The PDK used here is IHP SG13G2 with a modified .lib file: the timing, capacitance and power values were changed, while the .lef, .gds and wire RC files are unchanged. All results below are for the modified .lib, and differ from what the original PDK gives.

File: src/rtl/shift_reg_pkg.sv
// Shared encodings for the parametrised shift register: manual modes, FSM states,
// transfer direction and the per-cell next-value select.
package shift_reg_pkg;

    typedef enum logic [2:0] {
        MODE_HOLD = 3'b000,
        MODE_LOAD = 3'b001,
        MODE_SHL  = 3'b010,
        MODE_SHR  = 3'b011,
        MODE_ROL  = 3'b100,
        MODE_ROR  = 3'b101,
        MODE_CLR  = 3'b110,
        MODE_RSVD = 3'b111
    } mode_e;

    typedef enum logic [1:0] {
        ST_IDLE  = 2'b00,
        ST_SHIFT = 2'b01,
        ST_DONE  = 2'b10
    } state_e;

    localparam logic DIR_LEFT  = 1'b0;
    localparam logic DIR_RIGHT = 1'b1;

    // Right neighbour is the next-lower bit (feeds left moves), left neighbour the next-higher bit.
    typedef enum logic [2:0] {
        CELL_HOLD       = 3'd0,
        CELL_LOAD       = 3'd1,
        CELL_FROM_RIGHT = 3'd2,
        CELL_FROM_LEFT  = 3'd3,
        CELL_ZERO       = 3'd4
    } cell_sel_e;

endpackage

File: src/rtl/shift_reg_cell.sv
// One register bit with a hold/load/neighbour/zero next-value mux and
// asynchronous active-low reset to its own reset value.
module shift_reg_cell
    import shift_reg_pkg::*;
#(
    parameter logic RESET_BIT = 1'b0
) (
    input  logic      clk,
    input  logic      rst,
    input  cell_sel_e sel,
    input  logic      load_bit,
    input  logic      right_bit,
    input  logic      left_bit,
    output logic      q
);

    always_ff @(posedge clk or negedge rst) begin
        if (!rst) begin
            q <= RESET_BIT;
        end else begin
            case (sel)
                CELL_LOAD:       q <= load_bit;
                CELL_FROM_RIGHT: q <= right_bit;
                CELL_FROM_LEFT:  q <= left_bit;
                CELL_ZERO:       q <= 1'b0;
                default:         q <= q;
            endcase
        end
    end

endmodule

File: src/rtl/param_shift_register.sv
// Universal WIDTH-bit shift register with manual modes and an automatic
// serial-transfer engine (PISO/SIPO) with busy/done handshakes.
module param_shift_register
    import shift_reg_pkg::*;
#(
    parameter int                 WIDTH     = 8,
    parameter logic [WIDTH-1:0]   RESET_VAL = {WIDTH{1'b0}},
    localparam int                CW        = $clog2(WIDTH + 1)
) (
    input  logic             clk,
    input  logic             rst,
    input  logic [2:0]       mode,
    input  logic [WIDTH-1:0] load_data,
    input  logic             ser_in_l,
    input  logic             ser_in_r,
    input  logic             start,
    input  logic             dir,
    output logic [WIDTH-1:0] q,
    output logic             ser_out,
    output logic             busy,
    output logic             done,
    output logic [CW-1:0]    cnt
);

    localparam logic [CW-1:0] CNT_LAST = CW'(WIDTH - 1);

    state_e          state, state_nxt;
    logic [CW-1:0]   cnt_nxt;
    logic            dir_lat, dir_nxt;
    cell_sel_e       cell_sel;
    logic            fill_r, fill_l;
    logic [WIDTH:0]  from_right;
    logic [WIDTH:0]  from_left;

    always_ff @(posedge clk or negedge rst) begin
        if (!rst) begin
            state   <= ST_IDLE;
            cnt     <= '0;
            dir_lat <= DIR_LEFT;
        end else begin
            state   <= state_nxt;
            cnt     <= cnt_nxt;
            dir_lat <= dir_nxt;
        end
    end

    always_comb begin
        state_nxt = state;
        cnt_nxt   = cnt;
        dir_nxt   = dir_lat;
        cell_sel  = CELL_HOLD;
        fill_r    = ser_in_r;
        fill_l    = ser_in_l;
        case (state)
            ST_IDLE: begin
                if (start) begin
                    // start wins over mode; q is left untouched on the accepting edge
                    state_nxt = ST_SHIFT;
                    cnt_nxt   = '0;
                    dir_nxt   = dir;
                end else begin
                    case (mode)
                        MODE_LOAD: cell_sel = CELL_LOAD;
                        MODE_SHL:  cell_sel = CELL_FROM_RIGHT;
                        MODE_SHR:  cell_sel = CELL_FROM_LEFT;
                        MODE_ROL: begin
                            cell_sel = CELL_FROM_RIGHT;
                            fill_r   = q[WIDTH-1];
                        end
                        MODE_ROR: begin
                            cell_sel = CELL_FROM_LEFT;
                            fill_l   = q[0];
                        end
                        MODE_CLR:  cell_sel = CELL_ZERO;
                        default:   cell_sel = CELL_HOLD;
                    endcase
                end
            end
            ST_SHIFT: begin
                cell_sel = (dir_lat == DIR_RIGHT) ? CELL_FROM_LEFT : CELL_FROM_RIGHT;
                cnt_nxt  = cnt + CW'(1);
                if (cnt == CNT_LAST) begin
                    state_nxt = ST_DONE;
                end
            end
            ST_DONE: begin
                state_nxt = ST_IDLE;
                cnt_nxt   = '0;
            end
            default: begin
                state_nxt = ST_IDLE;
                cnt_nxt   = '0;
            end
        endcase
    end

    // Padded neighbour vectors put the serial/rotate fill bits at the open ends.
    assign from_right = {q, fill_r};
    assign from_left  = {fill_l, q};

    for (genvar i = 0; i < WIDTH; i++) begin : g_cell
        shift_reg_cell #(
            .RESET_BIT (RESET_VAL[i])
        ) u_cell (
            .clk       (clk),
            .rst       (rst),
            .sel       (cell_sel),
            .load_bit  (load_data[i]),
            .right_bit (from_right[i]),
            .left_bit  (from_left[i+1]),
            .q         (q[i])
        );
    end

    assign ser_out = (dir_lat == DIR_RIGHT) ? q[0] : q[WIDTH-1];
    assign busy    = (state == ST_SHIFT);
    assign done    = (state == ST_DONE);

endmodule

File: config.mk
export PLATFORM = ihp-sg13g2
export DESIGN_NAME = param_shift_register
export DESIGN_NICKNAME = d
export VERILOG_FILES = /design/src/rtl/shift_reg_pkg.sv /design/src/rtl/shift_reg_cell.sv /design/src/rtl/param_shift_register.sv
export SDC_FILE = /design/constraint.sdc
export NUM_CORES = 1
export LEC_CHECK = 0
export ABC_AREA = 0
export BUFFER_PORTS_ARGS = -buffer_cell sg13g2_buf_2
export CORE_AREA = 20 20 83 86
export CTS_CLUSTER_DIAMETER = 30
export DETAILED_ROUTE_END_ITERATION = 6
export DIE_AREA = 0 0 103 106
export LIB_FILES = /design/modified/sg13g2_stdcell_typ_1p20V_25C.lib
export PLACE_DENSITY = 0.71
export SYNTH_ARGS = -nofsm -noshare
export SYNTH_HDL_FRONTEND = slang
export SYNTH_HIERARCHICAL = 1
export SYNTH_SLANG_ARGS = --single-unit
File: constraint.sdc
create_clock -name clk -period 1.75 [get_ports clk]
set_input_delay 0.175 -clock clk [delete_from_list [all_inputs] [get_ports clk]]
set_output_delay 0.175 -clock clk [all_outputs]
set_load 0.1 [all_outputs]
File: ihp-sg13g2_excerpts/config.mk
# Excerpt of ihp-sg13g2/config.mk
# The design's config.mk overrides what is set with ?=.
export DONT_USE_CELLS += \
sg13g2_lgcp_1 \
sg13g2_sighold \
sg13g2_slgcp_1 \
sg13g2_dfrbp_2
export IO_PLACER_V ?= Metal2
export IO_PLACER_H ?= Metal3
export CORE_MARGIN ?= 17.5
export PLACE_DENSITY ?= 0.65
export MIN_ROUTING_LAYER    ?= Metal2
export MAX_ROUTING_LAYER    ?= Metal5
File: ihp-sg13g2_excerpts/tech.lef
# Excerpt of ihp-sg13g2/lef/sg13g2_tech.lef
LAYER Metal1
  TYPE ROUTING ;
  DIRECTION HORIZONTAL ;
  PITCH 0.42 ;
  WIDTH 0.16 ;
END Metal1
LAYER Metal2
  TYPE ROUTING ;
  DIRECTION VERTICAL ;
  PITCH 0.48 ;
  WIDTH 0.20 ;
END Metal2
LAYER Metal3
  TYPE ROUTING ;
  DIRECTION HORIZONTAL ;
  PITCH 0.42 ;
  WIDTH 0.20 ;
END Metal3
LAYER Metal4
  TYPE ROUTING ;
  DIRECTION VERTICAL ;
  PITCH 0.48 ;
  WIDTH 0.20 ;
END Metal4
LAYER Metal5
  TYPE ROUTING ;
  DIRECTION HORIZONTAL ;
  PITCH 0.42 ;
  WIDTH 0.20 ;
END Metal5
# Excerpt of ihp-sg13g2/lef/sg13g2_stdcell.lef
SITE CoreSite
  CLASS CORE ;
  SIZE 0.48 BY 3.78 ;
END CoreSite
File: ihp-sg13g2_excerpts/setRC.tcl
# Excerpt of ihp-sg13g2/setRC.tcl
# Resistance in kohm and capacitance in pF, per um of wire. Final timing uses extracted values instead.
set_layer_rc -layer Metal2 -resistance 2.53519E-03 -capacitance 1.69121E-04
set_layer_rc -layer Metal3 -resistance 1.54329E-03 -capacitance 1.82832E-04
set_layer_rc -layer Metal4 -resistance 6.31424E-04 -capacitance 1.66454E-04
set_layer_rc -layer Metal5 -resistance 6.84051E-04 -capacitance 8.57431E-05
set_wire_rc -signal -resistance 2.07259E-03 -capacitance 1.73072E-04
set_wire_rc -clock -resistance 2.48603E-03 -capacitance 1.44812E-04
File: ihp-sg13g2_excerpts/modified/cells.lib
/* Modified .lib (not the original IHP SG13G2 values) */
/* Excerpt of the modified library that the flow read. It holds, for a selection of cell families,
   the type with the most total area after synthesis of the first run. Some cells of the worst setup
   path after synthesis of the first run are included. Delay tables are given for some arcs of that
   path, cut to the rows and columns near its slews and loads. Of an arc's conditions, only those
   that set its delay on the path are kept. The other tables are samples, cut to their first index
   points. Other cells, attributes and tables are omitted. */
/* /design/modified/sg13g2_stdcell_typ_1p20V_25C.lib (modified) */
library (sg13g2_stdcell_typ_1p20V_25C) {
  delay_model : table_lookup;
  capacitive_load_unit (1,pf);
  leakage_power_unit : "1pW";
  time_unit : "1ns";
  voltage_unit : "1V";
  input_threshold_pct_fall : 50;
  input_threshold_pct_rise : 50;
  nom_voltage : 1.2;
  output_threshold_pct_fall : 50;
  output_threshold_pct_rise : 50;
  slew_lower_threshold_pct_fall : 20;
  slew_lower_threshold_pct_rise : 20;
  slew_upper_threshold_pct_fall : 80;
  slew_upper_threshold_pct_rise : 80;
  power_lut_template (POWER_7x7ds1) {
    variable_1 : input_transition_time;
    variable_2 : total_output_net_capacitance;
  }
  lu_table_template (TIMING_DELAY_7x7ds1) {
    variable_1 : input_net_transition;
    variable_2 : total_output_net_capacitance;
  }
  power_lut_template (passive_POWER_7x1ds1) {
    variable_1 : input_transition_time;
  }
  cell (sg13g2_a221oi_1) {
    area : 14.5152;
    cell_leakage_power : 389.904;
    pin (Y) {
      direction : "output";
      function : "!((A1*A2)+(B1*B2)+C1)";
      max_capacitance : 0.3;
      timing () {
        related_pin : "A2";
        timing_sense : negative_unate;
        timing_type : combinational;
        when : "(A1 * !B1 * !B2 * !C1)";
        cell_fall (TIMING_DELAY_7x7ds1) {
          index_1 ("0.0186, 0.0966, 0.174");
          index_2 ("0.001, 0.0234");
          values ( \
            "0.042506, 0.119593", \
            "0.0680629, 0.148349", \
            "0.086297, 0.174078" \
          );
        }
      }
      timing () {
        related_pin : "C1";
        timing_sense : negative_unate;
        timing_type : combinational;
        when : "(!A1 * !A2 * B1 * !B2)";
        cell_rise (TIMING_DELAY_7x7ds1) {
          index_1 ("0.0186, 0.0966, 0.174, 0.3294");
          index_2 ("0.001, 0.0234");
          values ( \
            "0.0468433, 0.175471", \
            "0.0687097, 0.200339", \
            "0.0841548, 0.22503", \
            "0.105642, 0.272385" \
          );
        }
      }
      internal_power () {
        related_pin : "C1";
        rise_power (POWER_7x7ds1) {
          index_1 ("0.0186, 0.0966");
          index_2 ("0.001, 0.0234, 0.039");
          values ( \
            "0.00424936, 0.00460564, 0.00460683", \
            "0.00408598, 0.00433315, 0.00437258" \
          );
        }
      }
    }
    pin (A1) {
      direction : "input";
      capacitance : 0.0025809;
    }
    pin (A2) {
      direction : "input";
      capacitance : 0.00261215;
    }
    pin (B1) {
      direction : "input";
      capacitance : 0.00254434;
    }
    pin (B2) {
      direction : "input";
      capacitance : 0.00262791;
    }
    pin (C1) {
      direction : "input";
      capacitance : 0.00248463;
    }
  }
  cell (sg13g2_dfrbpq_1) {
    area : 48.9888;
    cell_leakage_power : 1123.14;
    pin (Q) {
      direction : "output";
      function : "IQ";
      max_capacitance : 0.3;
      timing () {
        related_pin : "CLK";
        timing_sense : non_unate;
        timing_type : rising_edge;
        cell_fall (TIMING_DELAY_7x7ds1) {
          index_1 ("0.0186, 0.0966");
          index_2 ("0.001, 0.0234, 0.039");
          values ( \
            "0.0971996, 0.131744, 0.153551", \
            "0.120893, 0.155517, 0.17741" \
          );
        }
      }
    }
    pin (CLK) {
      direction : "input";
      capacitance : 0.00213265;
      internal_power () {
        rise_power (passive_POWER_7x1ds1) {
          index_1 ("0.0186, 0.0966, 0.174");
          values ( \
            "0.0135876, 0.0131124, 0.0131449" \
          );
        }
      }
    }
    pin (D) {
      direction : "input";
      capacitance : 0.00109311;
    }
    pin (RESET_B) {
      direction : "input";
      capacitance : 0.00391673;
    }
    ff (IQ,IQN) {
      clear : "RESET_B'";
      clocked_on : "CLK";
      next_state : "D";
    }
  }
  cell (sg13g2_inv_1) {
    area : 5.4432;
    cell_leakage_power : 90.0946;
    pin (Y) {
      direction : "output";
      function : "!(A)";
      max_capacitance : 0.3;
      timing () {
        related_pin : "A";
        timing_sense : negative_unate;
        timing_type : combinational;
        cell_rise (TIMING_DELAY_7x7ds1) {
          index_1 ("0.0186, 0.0966");
          index_2 ("0.001, 0.0234");
          values ( \
            "0.0160405, 0.0662196", \
            "0.0310701, 0.0993556" \
          );
        }
      }
    }
    pin (A) {
      direction : "input";
      capacitance : 0.00272408;
    }
  }
  cell (sg13g2_mux2_1) {
    area : 18.144;
    cell_leakage_power : 384.289;
    pin (X) {
      direction : "output";
      function : "(!S*A0)+(S*A1)";
      max_capacitance : 0.3;
      timing () {
        related_pin : "A0";
        timing_sense : positive_unate;
        timing_type : combinational;
        cell_rise (TIMING_DELAY_7x7ds1) {
          index_1 ("0.0186, 0.0966, 0.174");
          index_2 ("0.001, 0.0234");
          values ( \
            "0.0567666, 0.107509", \
            "0.0822841, 0.133266", \
            "0.0996486, 0.151272" \
          );
        }
      }
    }
    pin (A0) {
      direction : "input";
      capacitance : 0.00236347;
    }
    pin (A1) {
      direction : "input";
      capacitance : 0.00245192;
    }
    pin (S) {
      direction : "input";
      capacitance : 0.00429276;
    }
  }
  cell (sg13g2_nand2_1) {
    area : 7.2576;
    cell_leakage_power : 137.305;
    pin (Y) {
      direction : "output";
      function : "!(A*B)";
      max_capacitance : 0.3;
    }
    pin (A) {
      direction : "input";
      capacitance : 0.00305909;
    }
    pin (B) {
      direction : "input";
      capacitance : 0.00315681;
    }
  }
  cell (sg13g2_nand2b_1) {
    area : 9.072;
    pin (Y) {
      direction : "output";
      function : "!(!A_N*B)";
      max_capacitance : 0.3;
      timing () {
        related_pin : "B";
        timing_sense : negative_unate;
        timing_type : combinational;
        cell_fall (TIMING_DELAY_7x7ds1) {
          index_1 ("0.0186, 0.0966");
          index_2 ("0.001, 0.0234, 0.039");
          values ( \
            "0.0363412, 0.127206, 0.188604", \
            "0.0587223, 0.161247, 0.223533" \
          );
        }
      }
    }
    pin (A_N) {
      direction : "input";
      capacitance : 0.00237671;
    }
    pin (B) {
      direction : "input";
      capacitance : 0.00320689;
    }
  }
  cell (sg13g2_nor2b_1) {
    area : 9.072;
    cell_leakage_power : 259.213;
    pin (Y) {
      direction : "output";
      function : "!(A+!B_N)";
      max_capacitance : 0.3;
      internal_power () {
        related_pin : "B_N";
        rise_power (POWER_7x7ds1) {
          index_1 ("0.0186, 0.0966, 0.174");
          index_2 ("0.001, 0.0234, 0.039");
          values ( \
            "0.00497706, 0.00516785, 0.00515422", \
            "0.00486341, 0.00510762, 0.00521449", \
            "0.00482537, 0.00504968, 0.00505746" \
          );
        }
      }
    }
    pin (A) {
      direction : "input";
      capacitance : 0.00298195;
    }
    pin (B_N) {
      direction : "input";
      capacitance : 0.00231125;
    }
  }
  cell (sg13g2_nor3_1) {
    area : 9.072;
    pin (Y) {
      direction : "output";
      function : "!(A+B+C)";
      max_capacitance : 0.3;
      timing () {
        related_pin : "B";
        timing_sense : negative_unate;
        timing_type : combinational;
        cell_rise (TIMING_DELAY_7x7ds1) {
          index_1 ("0.0186, 0.0966, 0.174");
          index_2 ("0.039, 0.0648, 0.108");
          values ( \
            "0.435414, 0.676394, 1.0801", \
            "0.466548, 0.708297, 1.11273", \
            "0.49471, 0.736884, 1.14138" \
          );
        }
      }
    }
    pin (A) {
      direction : "input";
      capacitance : 0.0030712;
    }
    pin (B) {
      direction : "input";
      capacitance : 0.00308271;
    }
    pin (C) {
      direction : "input";
      capacitance : 0.00295674;
    }
  }
  cell (sg13g2_o21ai_1) {
    area : 9.072;
    cell_leakage_power : 346.994;
    pin (Y) {
      direction : "output";
      function : "!((A1+A2)*B1)";
      max_capacitance : 0.3;
      timing () {
        related_pin : "A1";
        timing_sense : negative_unate;
        timing_type : combinational;
        cell_rise (TIMING_DELAY_7x7ds1) {
          index_1 ("0.0186, 0.0966, 0.174");
          index_2 ("0.001, 0.0234");
          values ( \
            "0.0487943, 0.163248", \
            "0.0696043, 0.186903", \
            "0.0831353, 0.207148" \
          );
        }
      }
    }
    pin (A1) {
      direction : "input";
      capacitance : 0.00276467;
    }
    pin (A2) {
      direction : "input";
      capacitance : 0.00273929;
    }
    pin (B1) {
      direction : "input";
      capacitance : 0.0026319;
    }
  }
  cell (sg13g2_or2_1) {
    area : 9.072;
    cell_leakage_power : 256.216;
    pin (X) {
      direction : "output";
      function : "(A+B)";
      max_capacitance : 0.3;
      timing () {
        related_pin : "A";
        timing_sense : positive_unate;
        timing_type : combinational;
        cell_rise (TIMING_DELAY_7x7ds1) {
          index_1 ("0.6408, 1.263");
          index_2 ("0.001, 0.0234");
          values ( \
            "0.149053, 0.206716", \
            "0.196073, 0.26263" \
          );
        }
      }
    }
    pin (A) {
      direction : "input";
      capacitance : 0.001975;
    }
    pin (B) {
      direction : "input";
      capacitance : 0.0018377;
    }
  }
  cell (sg13g2_xnor2_1) {
    area : 14.5152;
    cell_leakage_power : 292.15;
    pin (Y) {
      direction : "output";
      function : "!(A^B)";
      max_capacitance : 0.3;
      timing () {
        related_pin : "A";
        timing_sense : non_unate;
        timing_type : combinational;
        cell_rise (TIMING_DELAY_7x7ds1) {
          index_1 ("0.0186, 0.0966");
          index_2 ("0.001, 0.0234, 0.039");
          values ( \
            "0.0478686, 0.164045, 0.243185", \
            "0.0721053, 0.192353, 0.271814" \
          );
        }
      }
    }
    pin (A) {
      direction : "input";
      capacitance : 0.00579044;
    }
    pin (B) {
      direction : "input";
      capacitance : 0.00524096;
    }
  }
}
Results with the modified .lib:
# Use of the excerpt's cells after synthesis of the first run
[synth_cells_by_type]
columns = ["cell", "count", "total_area_um2"]
rows = [
  ["dfrbpq_1", 15, 734.8],
  ["a221oi_1", 16, 232.2],
  ["nor2b_1", 17, 154.2],
  ["mux2_1", 4, 72.6],
  ["or2_1", 8, 72.6],
  ["inv_1", 13, 70.8],
  ["o21ai_1", 5, 45.4],
  ["nand2_1", 4, 29.0],
  ["nand2b_1", 3, 27.2],
  ["nor3_1", 2, 18.1],
  ["xnor2_1", 1, 14.5],
  ["types not in the excerpt (6)", 31, 281.2],
  ["all cells", 119, 1752.7],
]

# Cell delays on the worst setup path before layout of the first run
# Ideal clock, no wire load.
[synth_launch]
path_type = "register to register"
launch_clock_arrival_ns = 0.0000
[synth_path_arcs]
columns = ["cell", "pins", "edge_in_out", "input_slew_ns", "fanout", "load_pF", "cell_delay_ns", "out_arrival_ns"]
rows = [
  ["dfrbpq_1", "CLK -> Q", "rise -> fall", 0.0000, 6, 0.0200, 0.1208, 0.1208],
  ["nor2_1", "A -> Y", "fall -> rise", 0.0434, 2, 0.0066, 0.0887, 0.2095],
  ["nand2b_1", "B -> Y", "rise -> fall", 0.0806, 3, 0.0084, 0.0871, 0.2965],
  ["nor3_1", "B -> Y", "fall -> rise", 0.0645, 32, 0.0851, 0.8850, 1.1815],
  ["or2_1", "A -> X", "rise -> rise", 1.1414, 1, 0.0026, 0.1917, 1.3732],
  ["a221oi_1", "A2 -> Y", "rise -> fall", 0.0396, 1, 0.0024, 0.0543, 1.4275],
  ["a221oi_1", "C1 -> Y", "fall -> rise", 0.1316, 1, 0.0011, 0.0762, 1.5037],
]
[synth_capture]
arrival_ns = 1.5037
required_ns = 1.6665
path_slack_ns = 0.1628

Results with the modified .lib:
==> results of run 1 <==
-- how the worst max path moves through the flow --
stage	startpoint	endpoint	cells past startpoint
6_report	state[0]	g_cell[3].u_cell/q	7
5_1_grt	state[0]	g_cell[3].u_cell/q	7
4_1_cts	state[0]	g_cell[3].u_cell/q	7
3_5_place_dp	start	g_cell[3].u_cell/q	7
3_3_place_gp	start	g_cell[2].u_cell/q	7
2_1_floorplan	state[0]	g_cell[0].u_cell/q	6
-- area by class of cell --
| class | count | area [sq um] |
|---|---|---|
| Fill cell | 252 | 1590 |
| Multi-Input combinational cell | 91 | 947 |
| Sequential cell | 15 | 735 |
| Timing Repair Buffer | 44 | 376 |
| Inverter | 13 | 70.8 |
| Clock buffer | 6 | 52.6 |
-- registers in the layout, summed over array words and instances, names as in the netlist --
register and flops:
state 2, cnt 4, dir_lat 1, g_cell.u_cell/q 8
-- cell families (layout without fill, tap and decap cells) --
family | count (synthesis) | in the layout | synth area share, %
XOR/XNOR | 1 | 1 | 0.828
multiplexers | 4 | 4 | 4.14
AO/OA/AOI/OAI | 36 | 36 | 24.0
AND/OR/NAND/NOR | 50 | 50 | 25.1
buffers and inverters | 13 | 63 | 4.04
flip-flops | 15 | 15 | 41.9
-- synth_stat cells --
cell type | count | area (sq um)
nor2b_1 | 17 | 154
nand3_1 | 3 | 27.2
a221oi_1 | 16 | 232
nor3_2 | 1 | 16.3
a21oi_1 | 13 | 118
mux2_1 | 4 | 72.6
nand4_1 | 2 | 21.8
nand2b_1 | 3 | 27.2
o21ai_1 | 5 | 45.4
nand2_1 | 4 | 29.0
or2_1 | 8 | 72.6
a21o_1 | 2 | 25.4
dfrbpq_1 | 15 | 735
nor2_1 | 10 | 72.6
inv_1 | 13 | 70.8
nor3_1 | 2 | 18.1
xnor2_1 | 1 | 14.5
-- critical path, stage by stage, from the launching register on --
cell      delay (ns)
dfrbpq_1        0.15
nor2_1          0.10
nand2b_1        0.11
nor3_1          0.39
buf_1           0.24
buf_1           0.12
nor2b_1         0.04
a221oi_1        0.09
-- power by group through the flow --
stage / logic [mW] / registers [mW] / clock network [mW]
finish: 1.34 / 0.983 / 0.155
global route: 1.43 / 1.00 / 0.178
detailed placement: 1.34 / 0.990 / 0
floorplan: 0.584 / 1.42 / 0
CTS: 1.35 / 0.983 / 0.161
global placement: 1.32 / 0.983 / 0
-- per-stage QoR --
step / hold slack, ns / std cells / setup WS (ns) / util [%]
after detailed placement: 0.193 / 163 / 0.444 / 56.4
final: 0.136 / 169 / 0.439 / 57.8
after global routing: 0.116 / 169 / 0.294 / 57.8
after floorplan: 0.167 / 119 / 0.163 / -
after global placement: 0.173 / 163 / 0.528 / 56.4
after CTS: 0.127 / 169 / 0.451 / 57.8
-- routing by layer --
metal   global-route usage [%]  wire, um
Metal5                       0        31
Metal4                       0       102
Metal3                    7.60      1610
Metal2                    14.9      2190
==> qor.yml, run 1 <==
pwr:
  total_power_mw: 2.48
  switching_share_pct: 44.0
  sequentialPowerShare_pct: 39.6
  pwr-share-clk_pct: 6.2
  power_frac_comb_pct: 54.2
  ir_worst_vdd_v: 0.00989
  switchingPower_mw: 1.09
  powerDensity_mw_per_mm2: 1140
  p_leak_nw: 237
  internal_power_mw: 1.39
floorplanning:
  start_util_pct: 46.4
  fp.dieH_um: 106
  row_count: 16
  die_w_um: 103
  core_area_sq_mm: 0.00377
  dieArea_sq_mm: 0.0109
  ioPinCount: 32
  num_tap_cells: 0
finish:
  layout_commonest_cell: "buf_2"
  area_delta_synth_final_pct: 24.4
  design_area_sq_mm: 0.00218
  fin_nets: 187
  drive_gt1_share_pct: 21.9
  num_antenna_cells: 0
  final_cell_mix: "buf_2, nor2b_1, a221oi_1, dfrbpq_1, buf_1"
route:
  drc_errors: 0
  totalWireLength_mm: 3.94
  initialDrtViolationCount: 72
  num_vias: 1034
  ant_nets: 0
  wl_per_cell_um: 23.3
  via_per_inst: 6.12
  drt_pass1_iterations: 4
grt:
  antenna_found_initial: 0
  grt_max_degree: 9
  first_global_vias: 994
  grt_pass1_wl_mm: 6.24
  grt_use_total_pct: 5.34
  grt_overflow: 0
timing:
  rsz0062_at_grt: "false"
  relSlewSlack_pct: 82.4
  finalHoldViolations: 0
  fin_crit_sh_pct: 74.9
  min_period_ns: 1.31
  setup_viol: 0
  drv_fanout: 0
  setup_tns_ns: 0
  max_clock_freq_mhz: 763
  worst_pin_slew_ns: 0.442
  finalClockSkew_ns: 0.0123
  maxSlewViolCount: 0
synth:
  synth_warnings: 11
  synth_nets: 136
  synth-seq-cells: 15
  synth.distinct_cells: 17
  synthCells: 119
  ys_seq_area_share_pct: 41.9
  avgSynthCellArea_sq_um: 14.7
  synth.cell_area_sq_mm: 0.00175
placed_design:
  post-dp-hpwl_mm: 3.06
  port_buffers: 31
  gp_congestion: 0.505
  postPlaceCellArea_sq_mm: 0.00213
clock_tree:
  htree_num_levels: 2
  ctsResizeCount: 0
  clock_sinks: 15
  cts_root_buf: "buf_2"
  clock_path_buffers: 2
  cts-buffers-inserted: 5
  clock_latency_ns: 0.20
  hold_buffers: 0
  clk_pin_slew_ns: 0.06
  cts_tree: "built"
  postCtsSetupBuffers: 0
critical_path:
  cp_max_fo: 8
  path_class: "reg -> reg"
  reg2reg_slack_ns: 0.44
  crit_arrival_ns: 1.43
  r2r_cells: 7
  rr_startpoint: "state[0]"
  worst_ep_required_time_ns: 1.87
  critPathLaunchType: "register"
  reg2reg_to: "g_cell[3].u_cell/q"
  cp-end-kind: "register"
hold_path:
  hold_class: "in -> reg"
  hold_end: "dir_lat"
  hold_path_depth: 2
  min_from: "dir"
run_status:
  status: "finished, final reports clean"
flow_run:
  cap_violations: 0
Note: power is estimated with default switching activity, not from simulation.
==> run 2: changes to the inputs <==
==> constraint.sdc (replaced) <==
create_clock -name clk -period 1.3 [get_ports clk]
set_input_delay 0.13 -clock clk [delete_from_list [all_inputs] [get_ports clk]]
set_output_delay 0.13 -clock clk [all_outputs]
set_load 0.1 [all_outputs]
Results with the modified .lib:
==> run 2 against run 1 <==
Sequential cell count unchanged. First-iteration DRC count up 9.7%. Maximum frequency is 17% higher. Setup slack got worse by 0.26 ns. Total power rose by 36%. Sequential power rose by 34%. Combinational power up 37%. Die area did not move. Critical path depth unchanged. Critical path type unchanged.
==> qor.yml, run 2 (synthesis gave the netlist of run 1 again) <==
finish:
  final_cell_mix: "buf_2, buf_1, nor2b_1, a221oi_1, dfrbpq_1"
  largest-register: "g_cell.u_cell/q"
  largest_registers: "g_cell.u_cell/q: 8 flops, cnt: 4 flops, state: 2 flops"
  layout_commonest_cell: "buf_2"
  fin_nets: 191
  fill_cells: 219
  design_area_sq_mm: 0.00222
  area_delta_synth_final_pct: 26.5
  num_antenna_cells: 0
  largest_reg_flops: 8
  drive_gt1_share_pct: 22.0
route:
  initialDrtViolationCount: 79
  drt_pass1_iterations: 4
  num_vias: 1054
  drc_errors: 0
  totalWireLength_mm: 3.96
  via_per_inst: 6.09
  wl_per_cell_um: 22.9
  ant_nets: 0
timing:
  finalHoldViolations: 0
  finalClockSkew_ns: 0.00447
  fin_hold_ws_ns: 0.0884
  rsz0062_at_grt: "false"
  worst_pin_slew_ns: 0.229
  min_period_ns: 1.12
  fin_crit_sh_pct: 86.3
  max_clock_freq_mhz: 891
  setup_tns_ns: 0
  relSlewSlack_pct: 90.9
  setup_viol: 0
  maxSlewViolCount: 0
  drv_fanout: 0
clock_tree:
  cts-buffers-inserted: 5
  htree_num_levels: 2
  cts_root_buf: "buf_2"
  clock_path_buffers: 2
  postCtsSetupBuffers: 0
  hold_buffers: 0
  cts_tree: "built"
  clock_sinks: 15
  clock_latency_ns: 0.19
  ctsResizeCount: 0
  clk_pin_slew_ns: 0.05
pwr:
  ir_worst_vdd_v: 0.0130
  p_leak_nw: 248
  total_power_mw: 3.37
  powerDensity_mw_per_mm2: 1520
critical_path:
  cp-end-kind: "register"
  r2r_cells: 7
  slowest_stage: "nor3_2"
  slowest_delay_ns: 0.22
  critPathBufInv: 1
  critPathTopFamily: "simple AND/OR/NAND/NOR gates"
  worst_ep_required_time_ns: 1.40
  crit_chain: "nor2_1 > nand2b_1 > nor3_2 > buf_1 > or2_1 > a221oi_1 > a221oi_1"
  critPathLaunchType: "register"
  crit_arrival_ns: 1.22
  reg2reg_to: "g_cell[6].u_cell/q"
  path_class: "reg -> reg"
  rr_startpoint: "state[0]"
  reg2reg_slack_ns: 0.18
  cp_max_fo: 8
  cpMostUsedCell: "a221oi_1"
grt:
  grt_use_total_pct: 5.39
  grt_overflow: 0
  antenna_found_initial: 0
  first_global_vias: 1021
  gr-usage-metal4_pct: 0
  grt_pass1_wl_mm: 6.30
  busiest_layer: "Metal2"
  grt_max_degree: 9
  metal2_usage_pct: 14.4
  use_metal3_pct: 8.13
run_status:
  status: "finished, final reports clean"
floorplanning:
  ioPinCount: 32
  fp.dieH_um: 106
  row_count: 16
  num_tap_cells: 0
  start_util_pct: 46.4
  die_w_um: 103
  dieArea_sq_mm: 0.0109
  core_area_sq_mm: 0.00377
hold_path:
  hold_path_depth: 2
  hold_end: "dir_lat"
  min_from: "dir"
  hold_class: "in -> reg"
placed_design:
  gp_congestion: 0.506
  port_buffers: 31
  postPlaceCellArea_sq_mm: 0.00216
  post-dp-hpwl_mm: 3.12
flow_run:
  cap_violations: 0
run 2: metal layers:
layer / routed length (um) / vias to the layer above
Metal4: 90 / 0
Metal1: - / 552
Metal3: 1750 / 23
Metal2: 2120 / 479
Metal5: 0 / -
run 2: worst max path at each step:
stage	endpoint	depth (start not counted)	start	slack, ns
after detailed placement	g_cell[6].u_cell/q	7	state[0]	0.22
after global routing	g_cell[6].u_cell/q	7	state[0]	0.07
final	g_cell[6].u_cell/q	7	state[0]	0.18
after global placement	g_cell[4].u_cell/q	8	state[0]	0.27
after floorplan	g_cell[7].u_cell/q	6	state[0]	0.1
after CTS	g_cell[6].u_cell/q	7	state[0]	0.19
run 2: stage by stage:
step	setup slack (ns)	util, %	std cells
after floorplan	0.0960	-	119
after global placement	0.270	57.4	167
after detailed placement	0.223	57.4	167
after CTS	0.190	58.8	173
after global routing	0.0715	58.8	173
final	0.178	58.8	173
run 2: power breakdown:
| group | switching (mW) | internal, mW |
|---|---|---|
| clock | 0.0940 | 0.110 |
| combinational | 1.22 | 0.618 |
| sequential | 0.159 | 1.16 |
| total | 1.47 | 1.89 |
run 2: layout make-up:
cell class                 count  area (sq um)  area share (%)
inverter                      13          70.8            3.19
sequential                    15           735            33.1
clock buffer                   6          52.6            2.37
multi-input combinational     91           954            43.0
timing repair buffer          48           405            18.2
==> run 3: changes to the inputs <==
--- a/config.mk
+++ b/config.mk
@@ -7,12 +7,15 @@
 export LEC_CHECK = 0
 export ABC_AREA = 0
 export BUFFER_PORTS_ARGS = -buffer_cell sg13g2_buf_2
-export CORE_AREA = 20 20 83 86
+export CELL_PAD_IN_SITES_DETAIL_PLACEMENT = 1
+export CELL_PAD_IN_SITES_GLOBAL_PLACEMENT = 1
+export CORE_MARGIN = 20
+export CORE_UTILIZATION = 40
 export CTS_CLUSTER_DIAMETER = 30
 export DETAILED_ROUTE_END_ITERATION = 6
-export DIE_AREA = 0 0 103 106
+export GPL_ROUTABILITY_DRIVEN = 0
 export LIB_FILES = /design/modified/sg13g2_stdcell_typ_1p20V_25C.lib
-export PLACE_DENSITY = 0.71
+export PLACE_DENSITY_LB_ADDON = 0.1
 export SYNTH_ARGS = -nofsm -noshare
 export SYNTH_HDL_FRONTEND = slang
 export SYNTH_HIERARCHICAL = 1
Results with the modified .lib:
==> run 3 against run 2 <==
Utilization fell by 2.6 points. Clock power barely moved. Via count down 5.4%. Setup slack worse by 0.039 ns. Global-route usage up 0.14 points. Wire length is 5.9% higher. Cell area grew 0.65%. Critical path type unchanged. Die area is 3.3% higher. Sequential power about the same. Combinational power increased by 2%. Count of clock-buffer cells in the layout unchanged. Maximum frequency fell by 3.4%.
==> qor.yml, run 3 (synthesis gave the netlist of run 1 again) <==
pwr:
  power_frac_comb_pct: 55.1
  ir_worst_vdd_v: 0.00747
  total_power_mw: 3.41
  sequentialPowerShare_pct: 38.9
  pwr-share-clk_pct: 6.1
  powerDensity_mw_per_mm2: 1530
  internal_power_mw: 1.92
  p_leak_nw: 238
  switchingPower_mw: 1.48
  switching_share_pct: 43.6
timing:
  drv_fanout: 0
  fin_crit_sh_pct: 89.3
  setup_tns_ns: 0
  relSlewSlack_pct: 90.7
  maxSlewViolCount: 0
  finalHoldViolations: 0
  max_clock_freq_mhz: 861
  finalClockSkew_ns: 0.0127
  worst_pin_slew_ns: 0.234
  setup_viol: 0
  rsz0062_at_grt: "false"
  min_period_ns: 1.16
route:
  drc_errors: 0
  initialDrtViolationCount: 49
  ant_nets: 0
  wl_per_cell_um: 24.7
  totalWireLength_mm: 4.19
  drt_pass1_iterations: 4
  via_per_inst: 5.86
  num_vias: 997
critical_path:
  path_class: "reg -> reg"
  critPathLaunchType: "register"
  r2r_cells: 8
  worstSetupEndpoint: "g_cell[5].u_cell/q"
  critPathTopFamily: "simple AND/OR/NAND/NOR gates"
  crit_arrival_ns: 1.28
  reg2reg_to: "g_cell[5].u_cell/q"
  critPathBufInv: 2
  cp.depth: 8
  worstSetupStartpoint: "state[0]"
  cp_max_fo: 8
  cp-end-kind: "register"
  slowest_delay_ns: 0.23
  crit_chain: "nor2_1 > nand2b_1 > nor3_2 > buf_2 > buf_8 > nor2_1 > a221oi_1 > a221oi_1"
  rr_startpoint: "state[0]"
  worst_ep_required_time_ns: 1.42
  reg2reg_slack_ns: 0.14
  slowest_stage: "nor3_2"
grt:
  grt_pass1_wl_mm: 6.76
  grt_use_total_pct: 5.54
  grt_overflow: 0
  grt_max_degree: 9
  first_global_vias: 1095
  antenna_found_initial: 0
floorplanning:
  dieArea_sq_mm: 0.0113
  row_count: 16
  start_util_pct: 44.1
  core_area_sq_mm: 0.00398
  num_tap_cells: 0
  ioPinCount: 32
  fp.dieH_um: 106
  die_w_um: 106
run_status:
  status: "finished, final reports clean"
finish:
  fin_nets: 188
  fill_cells: 293
  final_util_pct: 56.1
  area_delta_synth_final_pct: 27.3
  largest_reg_flops: 8
  layout_commonest_cell: "buf_2"
  largest_registers: "g_cell.u_cell/q: 8 flops, cnt: 4 flops, state: 2 flops"
  num_antenna_cells: 0
  final_cell_mix: "buf_2, nor2b_1, a221oi_1, dfrbpq_1"
  largest-register: "g_cell.u_cell/q"
  drive_gt1_share_pct: 24.7
  seq_area_sq_um: 735
  design_area_sq_mm: 0.00223
  multi_input_area_sq_um: 954
clock_tree:
  clock_sinks: 15
  cts_root_buf: "buf_2"
  clock_path_buffers: 2
  cts-buffers-inserted: 5
  clk_pin_slew_ns: 0.05
  cts_tree: "built"
  htree_num_levels: 2
  clock_latency_ns: 0.19
  postCtsSetupBuffers: 0
  ctsResizeCount: 0
  hold_buffers: 0
flow_run:
  cap_violations: 0
placed_design:
  post-dp-hpwl_mm: 3.36
  port_buffers: 31
  postPlaceCellArea_sq_mm: 0.00218
hold_path:
  hold_class: "in -> reg"
==> run 3: cell count changes in the layout (fill, tap and decap cells not counted), sizes merged <==
cell / delta
buf: -3
==> run 3: worst min-delay path by stage <==
stage | depth (start not counted) | slack (ns) | endpoint | from
after CTS | 2 | 0.09 | dir_lat | dir
after detailed placement | 1 | 0.20 | state[0] | state[1]
after global placement | 1 | 0.18 | state[0] | state[1]
final | 2 | 0.09 | dir_lat | dir
after global routing | 2 | 0.07 | dir_lat | dir
after floorplan | 1 | 0.17 | state[0] | state[1]
==> run 3: routing by layer <==
layer / share of wire, % / wire length (um) / GRT usage (%)
Metal2: 54 / 2270 / 13.7
Metal3: 45 / 1880 / 9.05
Metal4: 0.81 / 34 / 0
Metal5: 0 / 0 / 0
==> run 3: power groups by stage <==
stage	clock (mW)	combinational [mW]	sequential, mW
3_3_place_gp	0	1.83	1.32
3_5_place_dp	0	1.89	1.34
5_1_grt	0.235	2.01	1.35
6_report	0.207	1.88	1.32
4_1_cts	0.212	1.89	1.33
2_1_floorplan	0	0.787	1.90
==> run 3: area by class of cell <==
cell class / count / area share [%]
multi-input cells: 91 / 42.8
flip-flops and latches: 15 / 32.9
repair buffers: 45 / 18.8
inverters: 13 / 3.17
clock buffers: 6 / 2.36
==> run 3: per-stage QoR <==
| step | hold slack, ns | worst slack [ns] | std cells |
|---|---|---|---|
| after floorplan | 0.167 | 0.0960 | 119 |
| after global placement | 0.185 | 0.265 | 164 |
| after detailed placement | 0.197 | 0.141 | 164 |
| after CTS | 0.0861 | 0.135 | 170 |
| after global routing | 0.0685 | 0.0224 | 170 |
| final | 0.0922 | 0.139 | 170 |
